[config.mk]
export PLATFORM = asap7
export DESIGN_NAME = timer_dev
export DESIGN_NICKNAME = d
export VERILOG_FILES = /design/src/rtl/timer_dev.sv
export SDC_FILE = /design/constraint.sdc
export NUM_CORES = 1
export LEC_CHECK = 0
export ABC_AREA = 1
export BUFFER_PORTS_ARGS = -buffer_cell BUFx2_ASAP7_75t_R
export CAP_MARGIN = 10
export CORE_ASPECT_RATIO = 0.6
export CORE_MARGIN = 0.75
export CORE_UTILIZATION = 42
export CORNER = BC
export CTS_CLUSTER_SIZE = 8
export DETAILED_ROUTE_END_ITERATION = 10
export HOLD_SLACK_MARGIN = 2.0
export MAX_ROUTING_LAYER = M5
export PLACE_DENSITY_LB_ADDON = 0.3
export SLEW_MARGIN = 20
export SYNTH_ARGS = -nofsm -noshare
export SYNTH_HDL_FRONTEND = slang
export SYNTH_SLANG_ARGS = --single-unit
[constraint.sdc]
# times in ps, capacitances in fF
create_clock -name clk -period 180 [get_ports clk]
set_input_delay 36 -clock clk [delete_from_list [all_inputs] [get_ports clk]]
set_output_delay 36 -clock clk [all_outputs]
set_load 5 [all_outputs]
[src/rtl/timer_dev.sv]
// -----------------------------------------------------------------------------
// timer_dev
//
// Programmable down-counting timer. It sits behind the system bridge as device 0
// and provides a one-shot mode and an auto-reload mode, plus a maskable
// interrupt.
//
// Register map (word offset on Addr):
//   0  CTRL    [0] EN, [2:1] MODE (01 auto-reload, anything else one-shot),
//              [3] IM. Upper bits read as zero.
//   1  PRESET  Reload value, CNT_WIDTH bits wide. Read/write.
//   2  COUNT   Current count value. Read-only; writes are ignored.
//   3  STATUS  Exists only when TIMER_STATUS_EN is defined.
//              [0] irq_flag (write 1 to clear), [15:8] completed countdowns.
//              Without the macro, reads return 0 and writes are ignored.
//
// Optional feature macro: TIMER_STATUS_EN
//
// Ports:
//   clk    system clock; all state updates on the rising edge
//   reset  asynchronous, active-high; clears all state immediately
//   Addr   register word offset
//   WE     write strobe, sampled on the clock edge
//   BE     byte enables for writes; BE[i] gates WD[8i+7:8i]
//   WD     write data
//   RD     read data, combinational from Addr
//   IRQ    interrupt request = irq_flag & CTRL.IM
// -----------------------------------------------------------------------------
module timer_dev #(
    parameter int CNT_WIDTH = 32
) (
    input  logic        clk,
    input  logic        reset,
    input  logic [1:0]  Addr,
    input  logic        WE,
    input  logic [3:0]  BE,
    input  logic [31:0] WD,
    output logic [31:0] RD,
    output logic        IRQ
);

    typedef enum logic [1:0] {
        ST_IDLE = 2'd0,
        ST_LOAD = 2'd1,
        ST_CNT  = 2'd2,
        ST_INT  = 2'd3
    } state_t;

    localparam logic [1:0] ADDR_CTRL   = 2'd0;
    localparam logic [1:0] ADDR_PRESET = 2'd1;
    localparam logic [1:0] ADDR_COUNT  = 2'd2;
    localparam logic [1:0] ADDR_STATUS = 2'd3;

    localparam int CTRL_EN = 0;
    localparam int CTRL_IM = 3;

    localparam logic [CNT_WIDTH-1:0] CNT_ZERO = {CNT_WIDTH{1'b0}};
    localparam logic [CNT_WIDTH-1:0] CNT_ONE  = CNT_WIDTH'(1);

    // Merge new write data into an old 32-bit value one byte lane at a time.
    function automatic logic [31:0] byte_merge(
        input logic [31:0] old_val,
        input logic [31:0] new_val,
        input logic [3:0]  be
    );
        logic [31:0] res;
        for (int i = 0; i < 4; i++) begin
            res[8*i +: 8] = be[i] ? new_val[8*i +: 8] : old_val[8*i +: 8];
        end
        return res;
    endfunction

    state_t               state_q,    state_d;
    logic [3:0]           ctrl_q,     ctrl_d;
    logic [CNT_WIDTH-1:0] preset_q,   preset_d;
    logic [CNT_WIDTH-1:0] count_q,    count_d;
    logic                 irq_flag_q, irq_flag_d;
    logic                 irq_q,      irq_d;
`ifdef TIMER_STATUS_EN
    logic [7:0]           done_cnt_q, done_cnt_d;
    logic                 wr_status_s;
`endif

    logic        wr_ctrl_s;
    logic        wr_preset_s;
    logic        auto_reload_s;
    logic        flag_set_s;
    logic        flag_hw_clr_s;
    logic        flag_sw_clr_s;
    logic        en_hw_clr_s;
    logic [31:0] preset_ext_s;
    logic [31:0] count_ext_s;
    logic [31:0] preset_merged_s;

    assign wr_ctrl_s     = WE && (Addr == ADDR_CTRL);
    assign wr_preset_s   = WE && (Addr == ADDR_PRESET);
    assign auto_reload_s = (ctrl_q[2:1] == 2'b01);
`ifdef TIMER_STATUS_EN
    assign wr_status_s   = WE && (Addr == ADDR_STATUS);
    // Only an explicit write-one to STATUS bit 0 clears the flag.
    assign flag_sw_clr_s = wr_status_s && BE[0] && WD[0];
`else
    // Any CTRL or PRESET access acknowledges the interrupt.
    assign flag_sw_clr_s = wr_ctrl_s || wr_preset_s;
`endif

    // Zero-extend the counter-width registers onto the 32-bit bus.
    always_comb begin
        preset_ext_s                  = 32'd0;
        count_ext_s                   = 32'd0;
        preset_ext_s[CNT_WIDTH-1:0]   = preset_q;
        count_ext_s[CNT_WIDTH-1:0]    = count_q;
    end

    // Next-state logic for the countdown FSM, registers and interrupt flag.
    always_comb begin
        state_d         = state_q;
        ctrl_d          = ctrl_q;
        preset_d        = preset_q;
        count_d         = count_q;
        irq_flag_d      = irq_flag_q;
        flag_set_s      = 1'b0;
        flag_hw_clr_s   = 1'b0;
        en_hw_clr_s     = 1'b0;
        preset_merged_s = byte_merge(preset_ext_s, WD, BE);
`ifdef TIMER_STATUS_EN
        done_cnt_d      = done_cnt_q;
`endif

        case (state_q)
            ST_IDLE: begin
                if (ctrl_q[CTRL_EN]) begin
                    state_d = ST_LOAD;
                end else begin
                    state_d = ST_IDLE;
                end
            end
            ST_LOAD: begin
                count_d = preset_q;
                state_d = ST_CNT;
            end
            ST_CNT: begin
                if (!ctrl_q[CTRL_EN]) begin
                    // Disabled mid-count: COUNT holds its value.
                    state_d = ST_IDLE;
                end else if (count_q <= CNT_ONE) begin
                    // Covers PRESET=0 as well: it expires after one CNT cycle.
                    count_d    = CNT_ZERO;
                    flag_set_s = 1'b1;
                    state_d    = ST_INT;
                end else begin
                    count_d = count_q - CNT_ONE;
                    state_d = ST_CNT;
                end
            end
            ST_INT: begin
                if (auto_reload_s) begin
                    // Auto-reload produces a single-cycle flag pulse.
                    flag_hw_clr_s = 1'b1;
                    if (ctrl_q[CTRL_EN]) begin
                        state_d = ST_LOAD;
                    end else begin
                        state_d = ST_IDLE;
                    end
                end else begin
                    en_hw_clr_s = 1'b1;
                    state_d     = ST_IDLE;
                end
            end
            default: begin
                state_d = ST_IDLE;
            end
        endcase

        // A software write to the EN byte overrides the one-shot auto-disable.
        if (wr_ctrl_s && BE[0]) begin
            ctrl_d = WD[3:0];
        end else if (en_hw_clr_s) begin
            ctrl_d = {ctrl_q[3:1], 1'b0};
        end else begin
            ctrl_d = ctrl_q;
        end

        if (wr_preset_s) begin
            preset_d = preset_merged_s[CNT_WIDTH-1:0];
        end else begin
            preset_d = preset_q;
        end

        // Setting the flag takes priority so that a hardware event is never lost.
        if (flag_set_s) begin
            irq_flag_d = 1'b1;
        end else if (flag_hw_clr_s || flag_sw_clr_s) begin
            irq_flag_d = 1'b0;
        end else begin
            irq_flag_d = irq_flag_q;
        end

`ifdef TIMER_STATUS_EN
        if (flag_set_s) begin
            done_cnt_d = done_cnt_q + 8'd1;
        end else begin
            done_cnt_d = done_cnt_q;
        end
`endif

        // IRQ is registered from next-state values, so it matches flag & IM.
        irq_d = irq_flag_d & ctrl_d[CTRL_IM];
    end

    // State registers with asynchronous reset.
    always_ff @(posedge clk or posedge reset) begin
        if (reset) begin
            state_q    <= ST_IDLE;
            ctrl_q     <= 4'd0;
            preset_q   <= CNT_ZERO;
            count_q    <= CNT_ZERO;
            irq_flag_q <= 1'b0;
            irq_q      <= 1'b0;
`ifdef TIMER_STATUS_EN
            done_cnt_q <= 8'd0;
`endif
        end else begin
            state_q    <= state_d;
            ctrl_q     <= ctrl_d;
            preset_q   <= preset_d;
            count_q    <= count_d;
            irq_flag_q <= irq_flag_d;
            irq_q      <= irq_d;
`ifdef TIMER_STATUS_EN
            done_cnt_q <= done_cnt_d;
`endif
        end
    end

    // Zero-wait-state read mux.
    always_comb begin
        case (Addr)
            ADDR_CTRL:   RD = {28'd0, ctrl_q};
            ADDR_PRESET: RD = preset_ext_s;
            ADDR_COUNT:  RD = count_ext_s;
`ifdef TIMER_STATUS_EN
            ADDR_STATUS: RD = {16'd0, done_cnt_q, 7'd0, irq_flag_q};
`else
            ADDR_STATUS: RD = 32'd0;
`endif
            default:     RD = 32'd0;
        endcase
    end

    assign IRQ = irq_q;

endmodule
==> impl_metrics.env, run 1 <==
export IMPL_fin_cells=952
export IMPL_fill_cells=842
export IMPL_cts_max_level=3
export IMPL_place_gp_congestion=0.601
export IMPL_seqCellArea_um2=27.3
export IMPL_worstPathArrival_ps=236
export IMPL_yosysTopAreaCellShare=0.382
export IMPL_failed_checks="setup timing"
export IMPL_ys_flop_type="DFFASRHQNx1"
export IMPL_drt_total_wl_mm=1.83
export IMPL_firstDrtPassIters=3
export IMPL_cts_sinks=72
export IMPL_finalCritPeriodShare=1.13
export IMPL_yosysMostFrequentCell="INVx1"
export IMPL_numCtsBuffers=9
export IMPL_dieArea_um2=213
export IMPL_root_buffer="BUFx4"
export IMPL_r2r_start="count_ext_s[6]$_DFFE_PP0P_"
export IMPL_grt_pass1_vias=5912
export IMPL_routedWlPerCell_um=1.92
export IMPL_timing_fmax_ghz=4.93
export IMPL_slowest_stage="DFFASRHQNx1"
export IMPL_synth_async_reset_ratio=1.00
export IMPL_holdCritPathClass="in -> async"
export IMPL_finalHoldViolCount=0
export IMPL_cts_clk_slew_worst_paths_ps=20
export IMPL_netlist_instances=558
export IMPL_final_area_um2=102
export IMPL_cpMostUsedCell="NAND2x2"
export IMPL_ioPinCount=74
export IMPL_cap_violations=0
export IMPL_synth_top_area_cell="DFFASRHQNx1"
export IMPL_synth_top_cells_by_count="84 x INVx1, 72 x DFFASRHQNx1, 70 x NOR2x1, 57 x AO21x1, 42 x AND3x1"
export IMPL_ys_seq_area_frac=0.382
export IMPL_crit_fanout=4
export IMPL_synth_cell_types=27
export IMPL_fp_coreArea_um2=168
export IMPL_worstSetupPathType="reg -> reg"
export IMPL_maxSlewViolCount=0
export IMPL_leakage_nw=58.3
export IMPL_grt_setup_unrepaired="yes"
export IMPL_final_nets=914
export IMPL_status="complete, but fails checks"
export IMPL_grt_max_degree=39
export IMPL_cp_start_kind="flop"
export IMPL_portBuffers=73
export IMPL_path_cells="NAND2x2 > NOR2x2 > BUFx6f > NAND2x2 > NOR3x1 > XOR2x2 > NAND2x1 > AOI21x1"
export IMPL_worstSetupEndpoint="count_ext_s[17]$_DFFE_PP0P_"
export IMPL_yosys_warnings=1
export IMPL_hpwl_mm=1.29
export IMPL_grt_pass1_wl_mm=2.87
export IMPL_drtAntennaViolNets=0
export IMPL_finClkSkew_ps=4.59
export IMPL_start_util=0.426
export IMPL_finalSetupViolCount=65
export IMPL_endpoint_kind="flop"
export IMPL_drive_gt1_frac=0.452
export IMPL_powerDensity_nw_per_um2=42000
export IMPL_gr_total_overflow=0
export IMPL_grt_usage=0.137
export IMPL_r2r_cells=8
export IMPL_viasPerCell=6.60
export IMPL_worstReg2RegEnd="count_ext_s[17]$_DFFE_PP0P_"
export IMPL_cp_startpoint="count_ext_s[6]$_DFFE_PP0P_"
export IMPL_synth_seq_cells=72
export IMPL_num_rows=37
export IMPL_die_h_um=11.6
export IMPL_critical_path_required_ps=213
export IMPL_tightest_slew_ps=78.8
export IMPL_peakVddDrop_mv=10.6
export IMPL_dpl_instance_area_um2=87.4
export IMPL_tritoncts="built"
export IMPL_antennaDiodeCount=0
export IMPL_syn_cell_area_um2=71.5
export IMPL_syn_area_per_cell_um2=0.128
export IMPL_die_w_um=18.3
export IMPL_clk_latency_ps=49
export IMPL_synth_area_leaders="DFFASRHQNx1 38%, NOR2x1 8.6%, AO21x1 7.0%"
export IMPL_worst_slack_ps=-22.9
export IMPL_vias=6283
export IMPL_syn_to_final_growth_pct=42.6
export IMPL_drc_errors=0
export IMPL_r2r_slack_ps=-23
export IMPL_multi_input_area_um2=39.6
export IMPL_slowest_delay_ps=54
export IMPL_drtIter0Drc=102
export IMPL_dp_cells=825
export IMPL_slew_headroom=0.754
export IMPL_clockBufferDepth=2
export IMPL_fin_crit_ps=203
sequential cells by signal (all words and copies together), names as in the netlist:
signal / flops
state_q: 2
IRQ: 1
preset_ext_s: 32
count_ext_s: 32
irq_flag_q: 1
ctrl_q: 4
area by class of cell:
type,instances,area share
inverters,85,0.0426
multi-input cells,371,0.388
tie cells,72,0.0309
flip-flops and latches,72,0.268
clock inverters,6,0.00515
well taps,74,0.0212
clock buffers,10,0.00972
repair buffers,262,0.235
cell usage in the layout (no fill, tap or decap), drive strengths merged:
master / netlist / routed
BUF: 29 / 272
AO221: 4 / 4
OA211: 1 / 1
AND2: 14 / 14
OA21: 13 / 13
DFFASRHQN: 72 / 72
OR3: 1 / 1
NAND3: 2 / 2
OAI21: 24 / 24
XNOR2: 1 / 1
AND4: 4 / 4
XOR2: 6 / 6
NOR2: 76 / 76
INV: 85 / 91
AOI21: 40 / 40
NAND2: 54 / 54
AO22: 29 / 29
AND3: 42 / 42
TIEHI: 1 / 72
NOR3: 3 / 3
AO21: 57 / 57
worst max-delay path, delay by kind of cell, from the launching register on:
kind            cells  cell delay [ps]
xor+xnor            1               28
buf+inv             1               17
compound gates      1               10
flops               1               54
simple gates        5               75
kinds of logic after synthesis:
group	share of synthesized area
AND/OR/NAND/NOR	0.261
AO/OA/AOI/OAI	0.256
buffers and inverters	0.0852
flip-flops	0.382
XOR/XNOR	0.0159
other	0.000611
layer usage:
metal	global-route usage	up-vias	routed length [um]
M1	-	2378	-
M2	0.277	3444	778
M3	0.194	422	840
M4	0.0247	39	180
M5	0.0173	0	30
M6	-	0	0
M7	-	-	0
report_power, final:
group	switching (W)	internal [W]	total (W)	leakage [nW]
sequential	0.000162	0.000854	0.00102	8.32
clock	0.000247	0.000148	0.000396	1.12
combinational	0.00143	0.00144	0.00287	48.9
worst min-delay path by stage:
stage           from                           end  slack, ps
2_1_floorplan  WD[1]         ctrl_q[1]$_DFFE_PP0P_         39
3_3_place_gp   reset  preset_ext_s[24]$_DFFE_PP0P_         45
3_5_place_dp   reset  preset_ext_s[24]$_DFFE_PP0P_         45
4_1_cts        reset  preset_ext_s[24]$_DFFE_PP0P_          5
5_1_grt        reset  preset_ext_s[24]$_DFFE_PP0P_          4
6_report       reset  preset_ext_s[24]$_DFFE_PP0P_          4
what timing repair did:
item	in CTS	in global routing
hold buffers	5	0
endpoints found under the hold margin	15	0
setup buffers	81	27
resized for setup	122	17
gates cloned	1	0
endpoints found under the setup margin	65	66
pin swaps	45	31
stage by stage:
stage	util	hold slack (ps)	worst slack [ps]	power, W	setup TNS, ps
2_1_floorplan	-	38.9	-15.3	0.00259	-410
3_3_place_gp	0.521	45.0	-15.6	0.00305	-318
3_5_place_dp	0.521	45.1	-16.3	0.00308	-371
4_1_cts	0.591	5.22	-22.1	0.00409	-811
5_1_grt	0.608	4.18	-28.1	0.00442	-1133
6_report	0.608	4.29	-22.9	0.00429	-787
Note: power is estimated with default switching activity, not from simulation.
==> inputs of run 2 (changes only) <==
--- a/config.mk
+++ b/config.mk
@@ -6,6 +6,7 @@
 export NUM_CORES = 1
 export LEC_CHECK = 0
 export ABC_AREA = 1
+export ABC_CLOCK_PERIOD_IN_PS = 180
 export BUFFER_PORTS_ARGS = -buffer_cell BUFx2_ASAP7_75t_R
 export CAP_MARGIN = 10
 export CORE_ASPECT_RATIO = 0.6
@@ -14,9 +15,11 @@
 export CORNER = BC
 export CTS_CLUSTER_SIZE = 8
 export DETAILED_ROUTE_END_ITERATION = 10
+export GPL_TIMING_DRIVEN = 1
 export HOLD_SLACK_MARGIN = 2.0
 export MAX_ROUTING_LAYER = M5
 export PLACE_DENSITY_LB_ADDON = 0.3
+export REMOVE_ABC_BUFFERS = 1
 export SLEW_MARGIN = 20
 export SYNTH_ARGS = -nofsm -noshare
 export SYNTH_HDL_FRONTEND = slang
==> run 2 against run 1 <==
  * The run still ends with setup timing unresolved
  * Hold slack better by 3.1 ps
  * Fmax is 1.0% higher
  * Flip-flop and latch count stayed put
  * First-iteration DRC count is 11% lower
  * Wire length is 5.6% lower
  * Combinational power is 3% lower
  * Critical path depth is 2 higher
  * Clock skew is 1.6 ps lower
  * Setup slack better by 2.1 ps
  * Sequential share of layout area is 0.18 points higher
  * Critical endpoint is now count_ext_s[18]$_DFFE_PP0P_
  * Largest cell class unchanged
  * Largest power group unchanged
==> impl_metrics.env, run 2 (same netlist as run 1, synthesis figures left out) <==
export IMPL_finalSetupViolCount=66
export IMPL_cts_clk_slew_worst_paths_ps=18
export IMPL_portBuffers=73
export IMPL_seqCellArea_um2=27.3
export IMPL_fin_cells=941
export IMPL_drt_total_wl_mm=1.73
export IMPL_drtAntennaViolNets=0
export IMPL_die_h_um=11.6
export IMPL_drc_errors=0
export IMPL_fp_coreArea_um2=168
export IMPL_maxSlewViolCount=0
export IMPL_clockBufferDepth=2
export IMPL_fin_crit_ps=201
export IMPL_min_to="preset_ext_s[20]$_DFFE_PP0P_"
export IMPL_routedWlPerCell_um=1.84
export IMPL_peakVddDrop_mv=10.4
export IMPL_place_gp_congestion=0.639
export IMPL_vias=6054
export IMPL_holdCritPathClass="in -> reg"
export IMPL_layout_common_cells="173 x BUFx3, 72 x DFFASRHQNx1, 72 x TIEHIx1"
export IMPL_cts_max_level=3
export IMPL_worst_slack_ps=-20.8
export IMPL_critical_path_required_ps=214
export IMPL_status="complete, but fails checks"
export IMPL_powerDensity_nw_per_um2=42300
export IMPL_die_w_um=18.3
export IMPL_slew_headroom=0.799
export IMPL_clk_latency_ps=48
export IMPL_grt_max_degree=34
export IMPL_grt_pass1_wl_mm=2.77
export IMPL_numCtsBuffers=9
export IMPL_syn_to_final_growth_pct=41.7
export IMPL_grt_usage=0.133
export IMPL_final_nets=903
export IMPL_failed_checks="setup timing"
export IMPL_antennaDiodeCount=0
export IMPL_grt_setup_unrepaired="yes"
export IMPL_worstReg2RegEnd="count_ext_s[18]$_DFFE_PP0P_"
export IMPL_finClkSkew_ps=3.02
export IMPL_drtIter0Drc=91
export IMPL_r2r_cells=10
export IMPL_dieArea_um2=213
export IMPL_leakage_nw=57.6
export IMPL_tightest_slew_ps=64.2
export IMPL_timing_fmax_ghz=4.98
export IMPL_grt_pass1_vias=5837
export IMPL_finalCritPeriodShare=1.12
export IMPL_endpoint_kind="flop"
export IMPL_fill_cells=872
export IMPL_r2r_start="count_ext_s[7]$_DFFE_PP0P_"
export IMPL_viasPerCell=6.43
export IMPL_post_route_util=0.604
export IMPL_hold_depth=3
export IMPL_final_area_um2=101
export IMPL_drive_gt1_frac=0.435
export IMPL_worstPathArrival_ps=234
export IMPL_start_util=0.426
export IMPL_root_buffer="BUFx4"
export IMPL_gr_total_overflow=0
export IMPL_crit_fanout=7
export IMPL_cp_start_kind="flop"
export IMPL_hold_slack_ps=7.44
export IMPL_dp_cells=822
export IMPL_r2r_slack_ps=-21
export IMPL_tritoncts="built"
export IMPL_worstSetupPathType="reg -> reg"
export IMPL_hpwl_mm=1.22
export IMPL_final_common_cell="BUFx3"
export IMPL_firstDrtPassIters=3
export IMPL_num_rows=37
export IMPL_dpl_instance_area_um2=87.0
export IMPL_cp_startpoint="count_ext_s[7]$_DFFE_PP0P_"
export IMPL_cts_sinks=72
export IMPL_cap_violations=0
export IMPL_ioPinCount=74
export IMPL_hold_path_startpoint="WD[20]"
export IMPL_multi_input_area_um2=39.1
export IMPL_finalHoldViolCount=0
run 2: cell types whose count changed in the layout (fill, tap and decap cells not counted), sizes merged:
cell / delta
BUF: -6
INV: -5
run 2: what timing repair did:
item | 4_1_cts | 5_1_grt
endpoints found under the setup margin | 64 | 67
gates cloned | 2 | 0
endpoints found under the hold margin | 11 | 2
gates resized for setup | 128 | 9
hold buffers | 4 | 2
pin swaps | 63 | 21
setup buffers | 78 | 20
run 2: report_power, final:
| group | internal, W | switching (W) | total, W |
|---|---|---|---|
| registers | 0.000856 | 0.000165 | 0.00102 |
| clock network | 0.000260 | 0.000218 | 0.000478 |
| logic | 0.00141 | 0.00138 | 0.00279 |
| total | 0.00253 | 0.00176 | 0.00429 |
run 2: layout make-up:
type | count | area share
sequential | 72 | 0.269
timing repair buffer | 251 | 0.231
tap | 74 | 0.0213
tie | 72 | 0.0311
clock buffer | 15 | 0.0186
inverter | 85 | 0.0423
clock inverter | 1 | 0.000719
multi-input combinational | 371 | 0.386
run 2: how the worst max path moves through the flow:
stage,to,slack [ps],depth (start not counted)
2_1_floorplan,count_ext_s[13]$_DFFE_PP0P_,-113,5
3_3_place_gp,count_ext_s[5]$_DFFE_PP0P_,-16,8
3_5_place_dp,count_ext_s[5]$_DFFE_PP0P_,-18,8
4_1_cts,RD[2],-21,4
5_1_grt,RD[2],-27,4
6_report,count_ext_s[18]$_DFFE_PP0P_,-21,10
run 2: worst max-delay path: stages (launching register included):
cell and delay (ps):
DFFASRHQNx1 46, BUFx3 20, NAND2x2 11, NOR2x2 16, NAND2x2 12, NOR2x2 9, AOI21x1 14, BUFx6f 19
BUFx12f 15, OAI21x1 10, AOI21x1 9
run 2: metrics by stage:
step                      setup slack [ps]  setup TNS [ps]  total power, W
after floorplan                       -113           -4336         0.00258
after global placement               -15.6            -415         0.00301
after detailed placement             -18.1            -491         0.00304
after CTS                            -21.2            -718         0.00417
after global routing                 -27.2           -1156         0.00443
final                                -20.8            -769         0.00429
run 2: routing by layer:
| layer | global-route usage | share of wire | wire, um | vias up |
|---|---|---|---|---|
| M6 | - | 0 | 0 | 0 |
| M3 | 0.200 | 0.46 | 803 | 328 |
| M2 | 0.252 | 0.43 | 737 | 3321 |
| M5 | 0.0191 | 0.019 | 32 | 0 |
| M1 | - | - | - | 2356 |
| M7 | - | 0 | 0 | - |
| M4 | 0.0260 | 0.089 | 154 | 49 |
